**config.mk**
```make
export PLATFORM = asap7
export DESIGN_NAME = fetch_stage
export DESIGN_NICKNAME = d
export VERILOG_FILES = /design/src/rtl/fetch_stage_pkg.sv /design/src/rtl/fetch_stage_if_id_reg.sv /design/src/rtl/fetch_stage.sv
export SDC_FILE = /design/constraint.sdc
export NUM_CORES = 1
export LEC_CHECK = 0
export BUFFER_PORTS_ARGS = -buffer_cell BUFx2_ASAP7_75t_R
export CAP_MARGIN = 10
export CORE_AREA = 1 1 18 18.2
export CORNER = BC
export DETAILED_ROUTE_END_ITERATION = 12
export DIE_AREA = 0 0 19 19.2
export PLACE_DENSITY = 0.63
export RECOVER_POWER = 100
export SLEW_MARGIN = 20
export SYNTH_ARGS = -nofsm -noshare
export SYNTH_HDL_FRONTEND = slang
export SYNTH_SLANG_ARGS = --single-unit
```
**constraint.sdc**
```tcl
# times in ps, capacitances in fF
create_clock -name clk -period 380 [get_ports clk]
set_input_delay 19 -clock clk [delete_from_list [all_inputs] [get_ports clk]]
set_output_delay 19 -clock clk [all_outputs]
set_load 1 [all_outputs]
```
**src/rtl/fetch_stage_pkg.sv**
```systemverilog
// Shared types and constants for the instruction-fetch stage.
package fetch_stage_pkg;
    localparam int          XLEN      = 32;
    localparam logic [31:0] NOP_INSTR = 32'h0000_0000;

    typedef enum logic [1:0] {
        ST_RUN          = 2'b00,
        ST_MISS         = 2'b01,
        ST_MISS_DISCARD = 2'b10
    } fetch_state_e;
endpackage

```
**src/rtl/fetch_stage_if_id_reg.sv**
```systemverilog
// IF/ID pipeline register: enable holds the contents, clear loads a bubble.
module if_id_reg
    import fetch_stage_pkg::*;
#(
    parameter int          W         = XLEN,
    parameter logic [31:0] BUBBLE_IN = NOP_INSTR
) (
    input  logic         clk,
    input  logic         rst,
    input  logic         en,
    input  logic         clr,
    input  logic [31:0]  instr_in,
    input  logic [W-1:0] pc_plus4_in,
    output logic [31:0]  instr_out,
    output logic [W-1:0] pc_plus4_out,
    output logic         valid_out
);
    logic [31:0]  instr_q,    instr_d;
    logic [W-1:0] pc_plus4_q, pc_plus4_d;
    logic         valid_q,    valid_d;

    // A clear only lands when enabled, so a stall always wins over a bubble.
    always_comb begin
        instr_d    = instr_q;
        pc_plus4_d = pc_plus4_q;
        valid_d    = valid_q;
        if (en) begin
            if (clr) begin
                instr_d    = BUBBLE_IN;
                pc_plus4_d = '0;
                valid_d    = 1'b0;
            end else begin
                instr_d    = instr_in;
                pc_plus4_d = pc_plus4_in;
                valid_d    = 1'b1;
            end
        end
    end

    always_ff @(posedge clk or posedge rst) begin
        if (rst) begin
            instr_q    <= BUBBLE_IN;
            pc_plus4_q <= '0;
            valid_q    <= 1'b0;
        end else begin
            instr_q    <= instr_d;
            pc_plus4_q <= pc_plus4_d;
            valid_q    <= valid_d;
        end
    end

    assign instr_out    = instr_q;
    assign pc_plus4_out = pc_plus4_q;
    assign valid_out    = valid_q;
endmodule

```
**src/rtl/fetch_stage.sv**
```systemverilog
// Instruction fetch: PC, variable-latency imem handshake, redirect handling, IF/ID register.
module fetch_stage
    import fetch_stage_pkg::*;
#(
    parameter int               XLEN_P    = XLEN,
    parameter logic [XLEN_P-1:0] RESET_PC = '0,
    parameter logic [31:0]      NOP_I     = NOP_INSTR
) (
    input  logic              clk,
    input  logic              rst,
    input  logic              stall_if,
    input  logic              stall_id,
    input  logic              redirect_id,
    input  logic [XLEN_P-1:0] redirect_target_id,
    output logic              imem_req,
    output logic [XLEN_P-1:0] imem_addr,
    input  logic [31:0]       imem_rdata,
    input  logic              imem_ready,
    output logic [31:0]       instr_id,
    output logic [XLEN_P-1:0] pc_plus4_id,
    output logic              valid_id,
    output logic              fetch_busy
);
    fetch_state_e      state_q, state_d;
    logic [XLEN_P-1:0] pc_q,    pc_d;
    logic [XLEN_P-1:0] tgt_q,   tgt_d;
    logic              ifid_clr;
    logic              redir_ok;
    logic [XLEN_P-1:0] redir_tgt;
    logic [XLEN_P-1:0] pc_plus4;

    assign redir_ok  = redirect_id & ~stall_id;
    assign redir_tgt = redirect_target_id & ~XLEN_P'(3);
    assign pc_plus4  = pc_q + XLEN_P'(4);

    always_comb begin
        state_d  = state_q;
        pc_d     = pc_q;
        tgt_d    = tgt_q;
        ifid_clr = 1'b1;
        unique case (state_q)
            ST_RUN, ST_MISS: begin
                if (imem_ready) begin
                    state_d = ST_RUN;
                    if (redir_ok) begin
                        pc_d = redir_tgt;
                    end else if (!stall_if) begin
                        pc_d     = pc_plus4;
                        ifid_clr = 1'b0;
                    end
                end else if (redir_ok) begin
                    // Request still in flight: remember where to go once it retires.
                    tgt_d   = redir_tgt;
                    state_d = ST_MISS_DISCARD;
                end else begin
                    state_d = ST_MISS;
                end
            end
            ST_MISS_DISCARD: begin
                if (redir_ok) tgt_d = redir_tgt;
                if (imem_ready) begin
                    pc_d    = redir_ok ? redir_tgt : tgt_q;
                    state_d = ST_RUN;
                end
            end
            default: state_d = ST_RUN;
        endcase
    end

    always_ff @(posedge clk or posedge rst) begin
        if (rst) begin
            state_q <= ST_RUN;
            pc_q    <= RESET_PC;
            tgt_q   <= '0;
        end else begin
            state_q <= state_d;
            pc_q    <= pc_d;
            tgt_q   <= tgt_d;
        end
    end

    if_id_reg #(.W(XLEN_P), .BUBBLE_IN(NOP_I)) u_if_id (
        .clk          (clk),
        .rst          (rst),
        .en           (~stall_id),
        .clr          (ifid_clr),
        .instr_in     (imem_rdata),
        .pc_plus4_in  (pc_plus4),
        .instr_out    (instr_id),
        .pc_plus4_out (pc_plus4_id),
        .valid_out    (valid_id)
    );

    assign imem_req   = ~rst;
    assign imem_addr  = pc_q;
    assign fetch_busy = (state_q == ST_MISS) || (state_q == ST_MISS_DISCARD);
endmodule

```
# Word level (Yosys, flattened, before mapping)
# Cells that the tools add are included.
[op_classes]
add_sub_neg = 1
n_eq_ne = 6
n_mux = 19
bitwise_logic = 3
reduce_logical = 6
[op_table]
columns = ["operator", "count"]
rows = [
  ["32-bit 2-to-1 mux", 8],
  ["32-bit one-hot mux with 2 select lines", 2],
  ["32-bit by 3-bit adder with 32-bit output (second input constant)", 1],
  ["2-bit 2-to-1 mux", 3],
  ["2-bit != test (second input constant)", 3],
  ["1-bit 2-to-1 mux", 5],
  ["2-bit one-hot mux with 2 select lines", 1],
  ["4-bit AND reduction", 1],
  ["3-bit != test (second input constant)", 1],
  ["2-bit by 1-bit equality test with 1-bit output (second input constant)", 1],
  ["2-bit equality test (second input constant)", 1],
  ["2-bit logical NOT", 1],
  ["1-bit inverter", 2],
  ["2-bit AND reduction", 1],
  ["2-bit nonzero test", 1],
  ["2-bit OR reduction", 1],
  ["1-bit AND", 1],
  ["1-bit logical OR", 1],
]
[totals]
register_bits = 131
in_bits = 70
output_inout_bits = 99
word_cells = 41

# Logic depth before layout (Yosys ltp)
# Gate-level depths: netlist (run 1).
[depth]
depth_word = 6
ltp_mapped = 8

# Modules after synthesis
# A second synthesis (run 1) with hierarchy kept.
[hier_totals]
hier_cells = 737
hier_area_um2 = 115.357
[modules_own_cells]
columns = ["module", "instances", "cells_each", "area_per_inst_um2", "seq_area_each_um2"]
rows = [
  ["fetch_stage", 1, 453, 62.009, 25.019],
  ["if_id_reg", 1, 284, 53.348, 24.640],
]

# Worst setup path before layout (run 1)
# No wires, ideal clock.
[synth_timing]
kind = "input to output"
from = "in rst"
to = "out imem_req"
t_arrival_ps = 298.3
setup_slack_ps = 62.7
cell_stages = 1
n_path_buf = 0
cell_sequence = "INVx1"
[synth_via]
elab_chain_len = 1
[synth_lines]
columns = ["element", "line", "source"]
rows = [
  ["start, declared", "fetch_stage.sv:10", "input logic rst,"],
  ["1-bit inverter", "fetch_stage.sv:94", "assign imem_req = ~rst;"],
  ["end, declared", "fetch_stage.sv:15", "output logic imem_req,"],
]
# Every way passes these cells.

# Final worst setup path (run 1)
[layout_timing]
from = "reg pc_q[2], in the netlist imem_addr[2]"
to = "reg pc_q[22], in the netlist imem_addr[22]"
[layout_via]
elab_chain_len = 5
[layout_lines]
columns = ["element", "line", "source"]
rows = [
  ["start, declared", "fetch_stage.sv:25", "logic [XLEN_P-1:0] pc_q, pc_d;"],
  ["start signal, assigned", "fetch_stage.sv:77", "pc_q <= pc_d;"],
  ["32-bit by 3-bit adder with 32-bit output", "fetch_stage.sv:34", "assign pc_plus4 = pc_q + XLEN_P'(4);"],
  ["32-bit 2-to-1 mux", "fetch_stage.sv:47", "end else if (!stall_if) begin"],
  ["32-bit 2-to-1 mux", "fetch_stage.sv:45", "if (redir_ok) begin"],
  ["32-bit 2-to-1 mux", "fetch_stage.sv:43", "if (imem_ready) begin"],
  ["32-bit one-hot mux with 2 select lines", "fetch_stage.sv:41", "unique case (state_q)"],
]
# Every way passes these cells. The select of a mux whose other input is x is not followed.
# A chain may end at the register's enable or synchronous reset.

==> results of run 1 <==
## power by group through the flow
stage / registers [uW] / logic (uW) / clock network (uW)
3_3_place_gp: 570 / 396 / 0
3_5_place_dp: 571 / 400 / 0
5_1_grt: 570 / 478 / 654
6_report: 564 / 454 / 631
4_1_cts: 563 / 454 / 635
2_1_floorplan: 550 / 313 / 0
## flip-flops by register name, summed over array words and instances, names as in the netlist
name and count:
u_if_id.instr_out 32, imem_addr 32, u_if_id.valid_out 1, tgt_q 32, u_if_id.pc_plus4_out 32, state_q 2
## through the flow
| step | instance area, sq um | hold WS, ps | utilization | cells |
|---|---|---|---|---|
| after floorplan | 105.6 | 21.54 | - | 826 |
| after global placement | 118.3 | 28.23 | 0.4103 | 1073 |
| after detailed placement | 118.6 | 28.46 | 0.4111 | 1074 |
| after CTS | 138.0 | 0.6576 | 0.4786 | 1292 |
| after global routing | 137.8 | 0.8298 | 0.4776 | 1292 |
| final | 137.8 | 2.438 | 0.4776 | 1292 |
## cell type report
cell class                      count  share of cell area
Tap cell                          126             0.02667
Timing Repair Buffer              361              0.1930
Clock buffer                       28             0.04064
Tie cell                          131             0.04160
Clock inverter                      4            0.002223
Sequential cell                   131              0.3605
Multi-Input combinational cell    390              0.2970
Inverter                          121             0.03842
## worst max-delay path: stages (launching register included)
cell and delay [ps]:
DFFASRHQNx1_ASAP7_75t_R 57, OR5x1_ASAP7_75t_R 63, OR3x1_ASAP7_75t_R 75, OR4x1_ASAP7_75t_R 51, NAND3x1_ASAP7_75t_R 16, AND4x1_ASAP7_75t_R 26
## cell usage after synthesis (6+ instances only)
master                   instances
DFFASRHQNx1_ASAP7_75t_R        131
OAI22x1_ASAP7_75t_R             11
OR4x1_ASAP7_75t_R               17
NAND2x1_ASAP7_75t_R             45
AOI21x1_ASAP7_75t_R              8
NOR2x1_ASAP7_75t_R              29
OAI21x1_ASAP7_75t_R              8
AND3x1_ASAP7_75t_R              19
AOI22x1_ASAP7_75t_R              6
AO21x1_ASAP7_75t_R              67
OR2x2_ASAP7_75t_R                9
OR3x1_ASAP7_75t_R               29
BUFx2_ASAP7_75t_R               51
AND2x2_ASAP7_75t_R              14
AO22x1_ASAP7_75t_R              48
OA211x2_ASAP7_75t_R              9
AO32x1_ASAP7_75t_R              28
INVx1_ASAP7_75t_R              121
OA21x2_ASAP7_75t_R              12
OR5x1_ASAP7_75t_R                7
## metal layers
metal / GRT usage / part of all wire / wire length, um
M2: 0.2123 / 0.38 / 1011
M3: 0.1784 / 0.49 / 1304
M4: 0.02402 / 0.095 / 255
M5: 0.02686 / 0.037 / 100
M6: 0 / 0 / 0
M7: 0 / 0 / 0
## how the worst max path moves through the flow
stage                                end
2_1_floorplan                   imem_req
3_3_place_gp   imem_addr[29]$_DFFE_PP0P_
3_5_place_dp   imem_addr[29]$_DFFE_PP0P_
4_1_cts        imem_addr[29]$_DFFE_PP0P_
5_1_grt        imem_addr[29]$_DFFE_PP0P_
6_report       imem_addr[22]$_DFFE_PP0P_
## cell families after synthesis
| logic type | Yosys count | share of synthesized area |
|---|---|---|
| AOI/OAI and AO/OA | 209 | 0.2402 |
| and+or+nand+nor | 176 | 0.1614 |
| buffers and inverters | 174 | 0.09308 |
| DFF | 131 | 0.4969 |
| xor gates and xnor gates | 5 | 0.008025 |
| other | 1 | 0.0004377 |
==> parameters.txt, run 1 <==
Parameter                              Value

CTS
  Root buffer selected by CTS    BUFx4_ASAP7_75t_R
  Maximum level of the CTS H-tree    4
  Maximum number of buffers from clock root to sink    2
  Number of sinks on the clock net    around 130
  Clock Pin Slew Worst Setup and Hold Paths    between 10 and 15 ps
  TritonCTS clock tree    done
  Number of setup buffers added after CTS    0
  Total of hold buffers inserted after clock tree synthesis    between 150 and 200
  Insertion delay of the later-clocked pin in the worst-skew pair    roughly 64 ps
  Number of gates given a new drive strength after cts    0
  Total clock buffers created by CTS    17

Power
  Net switching power of the design    roughly 520 uW
  Pwr dens    11960 nW/um^2
  Relative contribution of combinational cells to total power    0.275
  Relative contribution of sequential cells to total power    0.342
  Design internal power    1130 uW
  Peak supply drop    0.004412 V
  Overall power of the completed layout    1648 uW
  Clk pwr share    0.383
  Leakage dissipation    0.06508 uW
  Switching part of the total    0.3146

STA
  Relative slew slack    -0.1125
  Worst setup slack after layout    just under 60 ps
  Final Skew    5.609 ps
  Final total negative setup slack    0 ps
  Final-report hold violation count    0
  Final cycle utilization of the critical path    0.8452
  Number of endpoints failing setup at the final stage    0
  Slew at the pin with the worst max-slew slack    356.0 ps
  F_max    3.114 GHz
  Time the worst path needs with I/O delays and setup    between 300 and 400 ps
  Max Slew Vio Count    60
  Setup repair after global routing missed its margin    no

Hold path
  Number of cells on the worst hold path    3
  Worst min-delay path category    input pin to flip-flop
  Hold_sp    stall_id
  Capture endpoint of the worst hold path    u_if_id.pc_plus4_out[19]$_DFFE_PP0N_

Placed design
  Count of input and output buffers    166
  GP Congestion    roughly 0.55
  Detailed-placement wirelength estimate    1778 um
  Worst setup timing slack at the placement stage    90.77 ps

Logic synthesis
  Primary FF master, synth    DFFASRHQNx1_ASAP7_75t_R
  Average size of a mapped cell    0.1436 sq um
  Number of distinct library cell variants in the gate-level netlist after synthesis    35
  Syn. warnings    1
  Largest cells by area after synthesis    DFFASRHQNx1_ASAP7_75t_R (50%), AO22x1_ASAP7_75t_R (6.3%), AO21x1_ASAP7_75t_R (5.9%), INVx1_ASAP7_75t_R (5.3%), NAND2x1_ASAP7_75t_R (3.9%)
  Async S/R FF share, synth    1.000
  Cell area after technology mapping    about 100 sq um
  Cell taking the most area after synthesis    DFFASRHQNx1_ASAP7_75t_R
  Seq/Total Area, Yosys    0.4969
  Synth top area share    0.4969
  Post-synthesis register bit count    between 100 and 150
  Number of standard cells after synthesis    696

Worst setup path
  Worst Reg2Reg Path Length in Cells    5
  Startpoint-to-endpoint class of the critical path    flip-flop to flip-flop
  Maximum fanout along the worst path    25
  Origin of the critical flop-to-flop path    imem_addr[2]$_DFFE_PP0P_
  Start point of the critical path    imem_addr[2]$_DFFE_PP0P_
  CP Data Required Time    approximately 430 ps
  Crit. End Element    flip-flop
  Crit start category    flip-flop
  Data arrival time of the worst path    368 ps
  Setup slack of the worst register-to-register path    59 ps
  R2r endpoint    imem_addr[22]$_DFFE_PP0P_

Layout
  Number of inserted filler cells in the final layout    1537
  Antenna Diode Count    0
  Seq. cell area    49.66 sq um
  Combined area of the multi-input logic cells    40.91 sq um
  Most used cells in the layout excluding fill and tap cells    BUFx2_ASAP7_75t_R (358), DFFASRHQNx1_ASAP7_75t_R (131), TIEHIx1_ASAP7_75t_R (131)
  Area growth from synthesis to layout    37.85%
  Proportion of layout cells with a drive suffix above 1    0.3859
  Leading cell type in the layout, fill and taps excluded    BUFx2_ASAP7_75t_R
  Nets@finish    roughly 1200

Drt
  Routed vias/inst    6.700
  Residual DRC count    0
  Total via count after detailed routing    8656
  Number of nets with antenna violations after routing    0
  Routed wire length    2672 um
  Total iterations of the first detailed-routing run    4
  DR WL/cell    2.068 um
  Initial drt markers    approximately 270

Floorplanning
  Die X-Extent    19 um
  Die height    around 19 um
  Placeable Area    288.4 sq um
  FP Rows    63
  Number of placed I/O pins    169
  Floorplan die area    364.8 sq um
  Effective utilization at floorplan    0.3465

Global route
  Via count of the first global-routing pass    8101
  Pin count of the biggest net entering global routing    92
  Wire length of the first global-routing pass    ~4200 um
  Overflow left after global routing    0
  Total GRT Usage    0.09002

Run status
  Outcome    finished, violations left
  Violations in the final reports    max-slew violations

Job
  Max-cap check violation count    0
Note: power is estimated with default switching activity, not from simulation.
==> run 2, diff against run 1 <==
Settings changed: PLACE_DENSITY 0.63 to 0.65.
Clock period 380 ps to 269 ps, I/O delays scaled along.
==> parameters.txt, run 2 (synthesized netlist as in run 1, its figures left out) <==
Parameter                              Value

Placed design
  Detailed-placement wirelength estimate    1813 um
  Count of input and output buffers    166
  Cell count after placement    1094
  GP Congestion    0.5414

CTS
  Maximum level of the CTS H-tree    4
  Insertion delay of the later-clocked pin in the worst-skew pair    63 ps
  Number of sinks on the clock net    131
  Total clock buffers created by CTS    17
  Root buffer selected by CTS    BUFx4_ASAP7_75t_R
  Clock Pin Slew Worst Setup and Hold Paths    12 ps
  Maximum number of buffers from clock root to sink    2
  Number of gates given a new drive strength after cts    0
  TritonCTS clock tree    done

Hold path
  Number of cells on the worst hold path    5
  Worst min-delay path category    input pin to flip-flop

STA
  F_max    approximately 3.8 GHz
  Max Slew Vio Count    0
  Final cycle utilization of the critical path    0.9742
  Final Skew    about 4.8 ps
  Final total negative setup slack    0 ps
  Time the worst path needs with I/O delays and setup    about 260 ps
  Number of endpoints failing setup at the final stage    0
  Relative slew slack    0.3764
  Setup repair after global routing missed its margin    no
  Final-report hold violation count    0
  Slew at the pin with the worst max-slew slack    approximately 200 ps

Drt
  Uppermost layer routed    M5
  Routed wire length    2788 um
  DR WL/cell    2.050 um
  M4 wirelength from detailed routing    295 um
  Total iterations of the first detailed-routing run    4
  Routed vias/inst    6.540
  DRT M2 WL    ~1000 um
  Initial drt markers    189
  M3 Routed Length    1368 um
  Number of nets with antenna violations after routing    0
  Total via count after detailed routing    8895
  Residual DRC count    0

Layout
  Final Instance Count excl. Fillers    1360
  Antenna Diode Count    0
  Most used cells in the layout excluding fill and tap cells    BUFx2_ASAP7_75t_R (423), DFFASRHQNx1_ASAP7_75t_R (131), TIEHIx1_ASAP7_75t_R (131)
  Number of inserted filler cells in the final layout    1509
  Area growth from synthesis to layout    42.30%
  Nets@finish    1291
  Leading cell type in the layout, fill and taps excluded    BUFx2_ASAP7_75t_R
  Proportion of layout cells with a drive suffix above 1    0.4206

Worst setup path
  Data arrival time of the worst path    about 310 ps
  Maximum fanout along the worst path    25
  Worst Reg2Reg Path Length in Cells    5
  Setup slack of the worst register-to-register path    7 ps
  Origin of the critical flop-to-flop path    imem_addr[4]$_DFFE_PP0P_
  CP Capture Point    imem_addr[22]$_DFFE_PP0P_
  Start point of the critical path    imem_addr[4]$_DFFE_PP0P_
  CP Data Required Time    315 ps
  Startpoint-to-endpoint class of the critical path    flip-flop to flip-flop
  Crit start category    flip-flop
  Crit. End Element    flip-flop
  R2r endpoint    imem_addr[22]$_DFFE_PP0P_

Job
  Max-cap check violation count    0

Floorplanning
  FP Rows    63
  Die X-Extent    19 um
  Floorplan die area    364.8 sq um
  Effective utilization at floorplan    0.3465
  Placeable Area    288.4 sq um
  Number of placed I/O pins    169
  Die height    between 15 and 20 um

Global route
  Via count of the first global-routing pass    8264
  Total GRT Usage    0.09332
  Wire length of the first global-routing pass    4320 um
  Pin count of the biggest net entering global routing    72
  Overflow left after global routing    0

Power
  Leakage dissipation    0.06798 uW
  Pwr dens    16190 nW/um^2
  Peak supply drop    0.005975 V

Run status
  Outcome    completed
## run 2: what timing repair did
action	4_1_cts	5_1_grt
hold endpoints to repair	122	9
hold buffers	225	9
setup buffers	0	0
## run 2: how the worst min path moves through the flow
stage | from | endpoint | slack [ps]
global placement | imem_rdata[12] | u_if_id.instr_out[12]$_DFFE_PP0N_ | 28
detailed placement | imem_rdata[14] | u_if_id.instr_out[14]$_DFFE_PP0N_ | 28
floorplan | imem_rdata[0] | u_if_id.instr_out[0]$_DFFE_PP0N_ | 16
CTS | redirect_target_id[25] | tgt_q[25]$_DFFE_PP0P_ | 0.05
finish | redirect_target_id[5] | tgt_q[5]$_DFFE_PP0P_ | 2
global route | redirect_target_id[5] | tgt_q[5]$_DFFE_PP0P_ | 0.3
## run 2: cell type report
cell class,instances,area (sq um),area share
clock buffer,26,5.030,0.03537
clock inverter,6,0.4374,0.003076
inverter,121,5.293,0.03722
multi-input combinational,390,40.93,0.2878
sequential,131,49.66,0.3492
tap,126,3.674,0.02584
tie,131,5.730,0.04030
timing repair buffer,429,31.45,0.2212
## run 2: power by group
| part | internal, uW | switching (uW) |
|---|---|---|
| logic | 359 | 340 |
| registers | 674 | 98.6 |
| clock network | 528 | 303 |
| total | 1560 | 741 |
## run 2: through the flow
step,worst slack (ps),utilization,power (uW),instance area [sq um],hold slack [ps]
CTS,7.530,0.4929,2314,142.2,0.04841
global placement,15.18,0.4171,1395,120.3,27.68
global route,1.332,0.4930,2374,142.2,0.2819
detailed placement,12.87,0.4171,1399,120.3,27.94
finish,6.942,0.4930,2302,142.2,1.519
floorplan,38.63,-,1217,105.6,15.99
## run 2: critical path, stage by stage (launching register included)
cell and delay (ps):
DFFASRHQNx1_ASAP7_75t_R 49, OR5x1_ASAP7_75t_R 47, OR3x2_ASAP7_75t_R 53, OR4x1_ASAP7_75t_R 46, NAND3x1_ASAP7_75t_R 16, AND4x1_ASAP7_75t_R 24
## run 2: routing by layer
| metal | track usage | up-vias |
|---|---|---|
| M7 | 0 | - |
| M6 | 0 | 0 |
| M5 | 0.02686 | 0 |
| M4 | 0.02488 | 122 |
| M3 | 0.1890 | 644 |
| M2 | 0.2160 | 4809 |
| M1 | - | 3320 |
==> run 3, diff against run 2 <==
Settings changed: CTS_BUF_LIST from default to BUFx16f_ASAP7_75t_R.
==> parameters.txt, run 3 (synthesized netlist as in run 1, its figures left out) <==
Parameter                              Value

Global route
  Via count of the first global-routing pass    between 7000 and 8000
  Total GRT Usage    0.08939
  Wire length of the first global-routing pass    just over 4000 um
  Overflow left after global routing    0
  Pin count of the biggest net entering global routing    72

Hold path
  Worst min-delay path category    input pin to flip-flop
  Capture endpoint of the worst hold path    u_if_id.instr_out[11]$_DFFE_PP0N_
  Number of cells on the worst hold path    4
  Hold_sp    imem_rdata[11]

Layout
  Leading cell type in the layout, fill and taps excluded    BUFx2_ASAP7_75t_R
  Most used cells in the layout excluding fill and tap cells    BUFx2_ASAP7_75t_R (320), DFFASRHQNx1_ASAP7_75t_R (131), TIEHIx1_ASAP7_75t_R (131)
  Proportion of layout cells with a drive suffix above 1    0.3683
  Area growth from synthesis to layout    35.96%
  Antenna Diode Count    0
  Number of inserted filler cells in the final layout    roughly 1500
  Nets@finish    1192

Drt
  DR WL/cell    around 2.1 um
  Total iterations of the first detailed-routing run    4
  Number of nets with antenna violations after routing    0
  Residual DRC count    0
  Routed vias/inst    6.701
  Initial drt markers    197
  Total via count after detailed routing    between 8000 and 9000
  Routed wire length    ~2700 um

Worst setup path
  Setup slack of the worst register-to-register path    9 ps
  Maximum fanout along the worst path    25
  Startpoint-to-endpoint class of the critical path    flip-flop to flip-flop
  Crit. End Element    flip-flop
  R2r endpoint    imem_addr[22]$_DFFE_PP0P_
  Critical path's slowest cell    OR3x2_ASAP7_75t_R
  Largest stage delay on the critical path    between 50 and 60 ps
  Critical path, cell by cell    OR5x1, OR3x2, OR4x1, NAND3x1, AND4x1
  Crit start category    flip-flop
  Origin of the critical flop-to-flop path    imem_addr[4]$_DFFE_PP0P_
  CP Data Required Time    approximately 300 ps
  Data arrival time of the worst path    292 ps
  Worst Reg2Reg Path Length in Cells    5

CTS
  Clock Pin Slew Worst Setup and Hold Paths    9 ps
  TritonCTS clock tree    done
  Maximum number of buffers from clock root to sink    2
  Total of hold buffers inserted after clock tree synthesis    135
  Insertion delay of the later-clocked pin in the worst-skew pair    49 ps
  Number of setup buffers added after CTS    0
  Total clock buffers created by CTS    17
  Number of gates given a new drive strength after cts    0
  Number of sinks on the clock net    between 100 and 150
  Root buffer selected by CTS    BUFx16f_ASAP7_75t_R
  Maximum level of the CTS H-tree    4

STA
  Number of endpoints failing setup at the final stage    0
  Time the worst path needs with I/O delays and setup    roughly 260 ps
  Slew at the pin with the worst max-slew slack    between 200 and 300 ps
  Relative slew slack    0.1876
  Final total negative setup slack    0 ps
  Hold slack final    3.433 ps
  Max Slew Vio Count    0
  Final Skew    7.165 ps
  F_max    3.850 GHz
  Final cycle utilization of the critical path    0.9656
  Final-report hold violation count    0
  Setup repair after global routing missed its margin    no

Placed design
  Count of input and output buffers    166
  Detailed-placement wirelength estimate    around 1800 um
  GP Congestion    ~0.54

Power
  Peak supply drop    0.008948 V
  Pwr dens    between 15000 and 20000 nW/um^2
  Leakage dissipation    0.06406 uW

Floorplanning
  Effective utilization at floorplan    0.3465
  Number of placed I/O pins    169
  Placeable Area    288.4 sq um
  Die height    around 19 um
  FP Rows    63
  Die X-Extent    19 um
  Floorplan die area    364.8 sq um

Job
  Max-cap check violation count    0

Run status
  Outcome    completed
run 3: cell types whose count changed in the layout (fill, tap and decap cells not counted), moves of 3 or more:
cell | before | now
BUFx3_ASAP7_75t_R | 7 | 10
BUFx10_ASAP7_75t_R | 16 | 0
INVx2_ASAP7_75t_R | 0 | 7
BUFx2_ASAP7_75t_R | 423 | 320
BUFx12_ASAP7_75t_R | 5 | 0
BUFx16f_ASAP7_75t_R | 0 | 17
run 3: worst max-delay path: cells and delay by family, from the launching register on:
kind | cells | cell delay [ps]
simple gates | 5 | 187
flops | 1 | 48
run 3: power breakdown:
| part | leakage, uW | internal (uW) | switching [uW] |
|---|---|---|---|
| sequential | 0.0142 | 676 | 98.4 |
| clock | 0.00610 | 595 | 350 |
| combinational | 0.0438 | 329 | 328 |
| total | 0.0641 | 1600 | 777 |
run 3: cell type report:
class | instances | area [sq um] | area share
flip-flops and latches | 131 | 49.66 | 0.3655
clock buffers | 17 | 5.453 | 0.04013
inverters | 121 | 5.293 | 0.03895
tie cells | 131 | 5.730 | 0.04217
well taps | 126 | 3.674 | 0.02704
repair buffers | 330 | 24.20 | 0.1781
multi-input cells | 390 | 40.93 | 0.3012
clock inverters | 15 | 0.9331 | 0.006868
run 3: metal layers:
| layer | global-route usage | vias up | wire length [um] |
|---|---|---|---|
| M7 | 0 | - | 0 |
| M2 | 0.2096 | 4614 | 994 |
| M3 | 0.1779 | 593 | 1305 |
| M5 | 0.02697 | 0 | 98 |
| M4 | 0.02370 | 121 | 258 |
| M6 | 0 | 0 | 0 |
| M1 | - | 3122 | - |
run 3: how the worst max path moves through the flow:
stage,start,to,slack (ps),cells past startpoint
global route,imem_addr[6]$_DFFE_PP0P_,imem_addr[29]$_DFFE_PP0P_,1,5
global placement,imem_addr[4]$_DFFE_PP0P_,imem_addr[29]$_DFFE_PP0P_,15,5
CTS,imem_addr[4]$_DFFE_PP0P_,imem_addr[29]$_DFFE_PP0P_,13,5
finish,imem_addr[4]$_DFFE_PP0P_,imem_addr[22]$_DFFE_PP0P_,9,5
detailed placement,imem_addr[4]$_DFFE_PP0P_,imem_addr[29]$_DFFE_PP0P_,13,5
floorplan,imem_addr[2]$_DFFE_PP0P_,imem_addr[29]$_DFFE_PP0P_,39,6
run 3: stage by stage:
stage                     area (sq um)  worst slack [ps]  instances    util  total power (uW)
after floorplan                  105.6             38.63        826       -              1217
after global placement           120.3             15.18       1094  0.4171              1395
after CTS                        136.5             12.53       1261  0.4734              2394
after detailed placement         120.3             12.87       1094  0.4171              1399
after global routing             135.9             1.078       1261  0.4711              2450
final                            135.9             9.264       1261  0.4711              2378
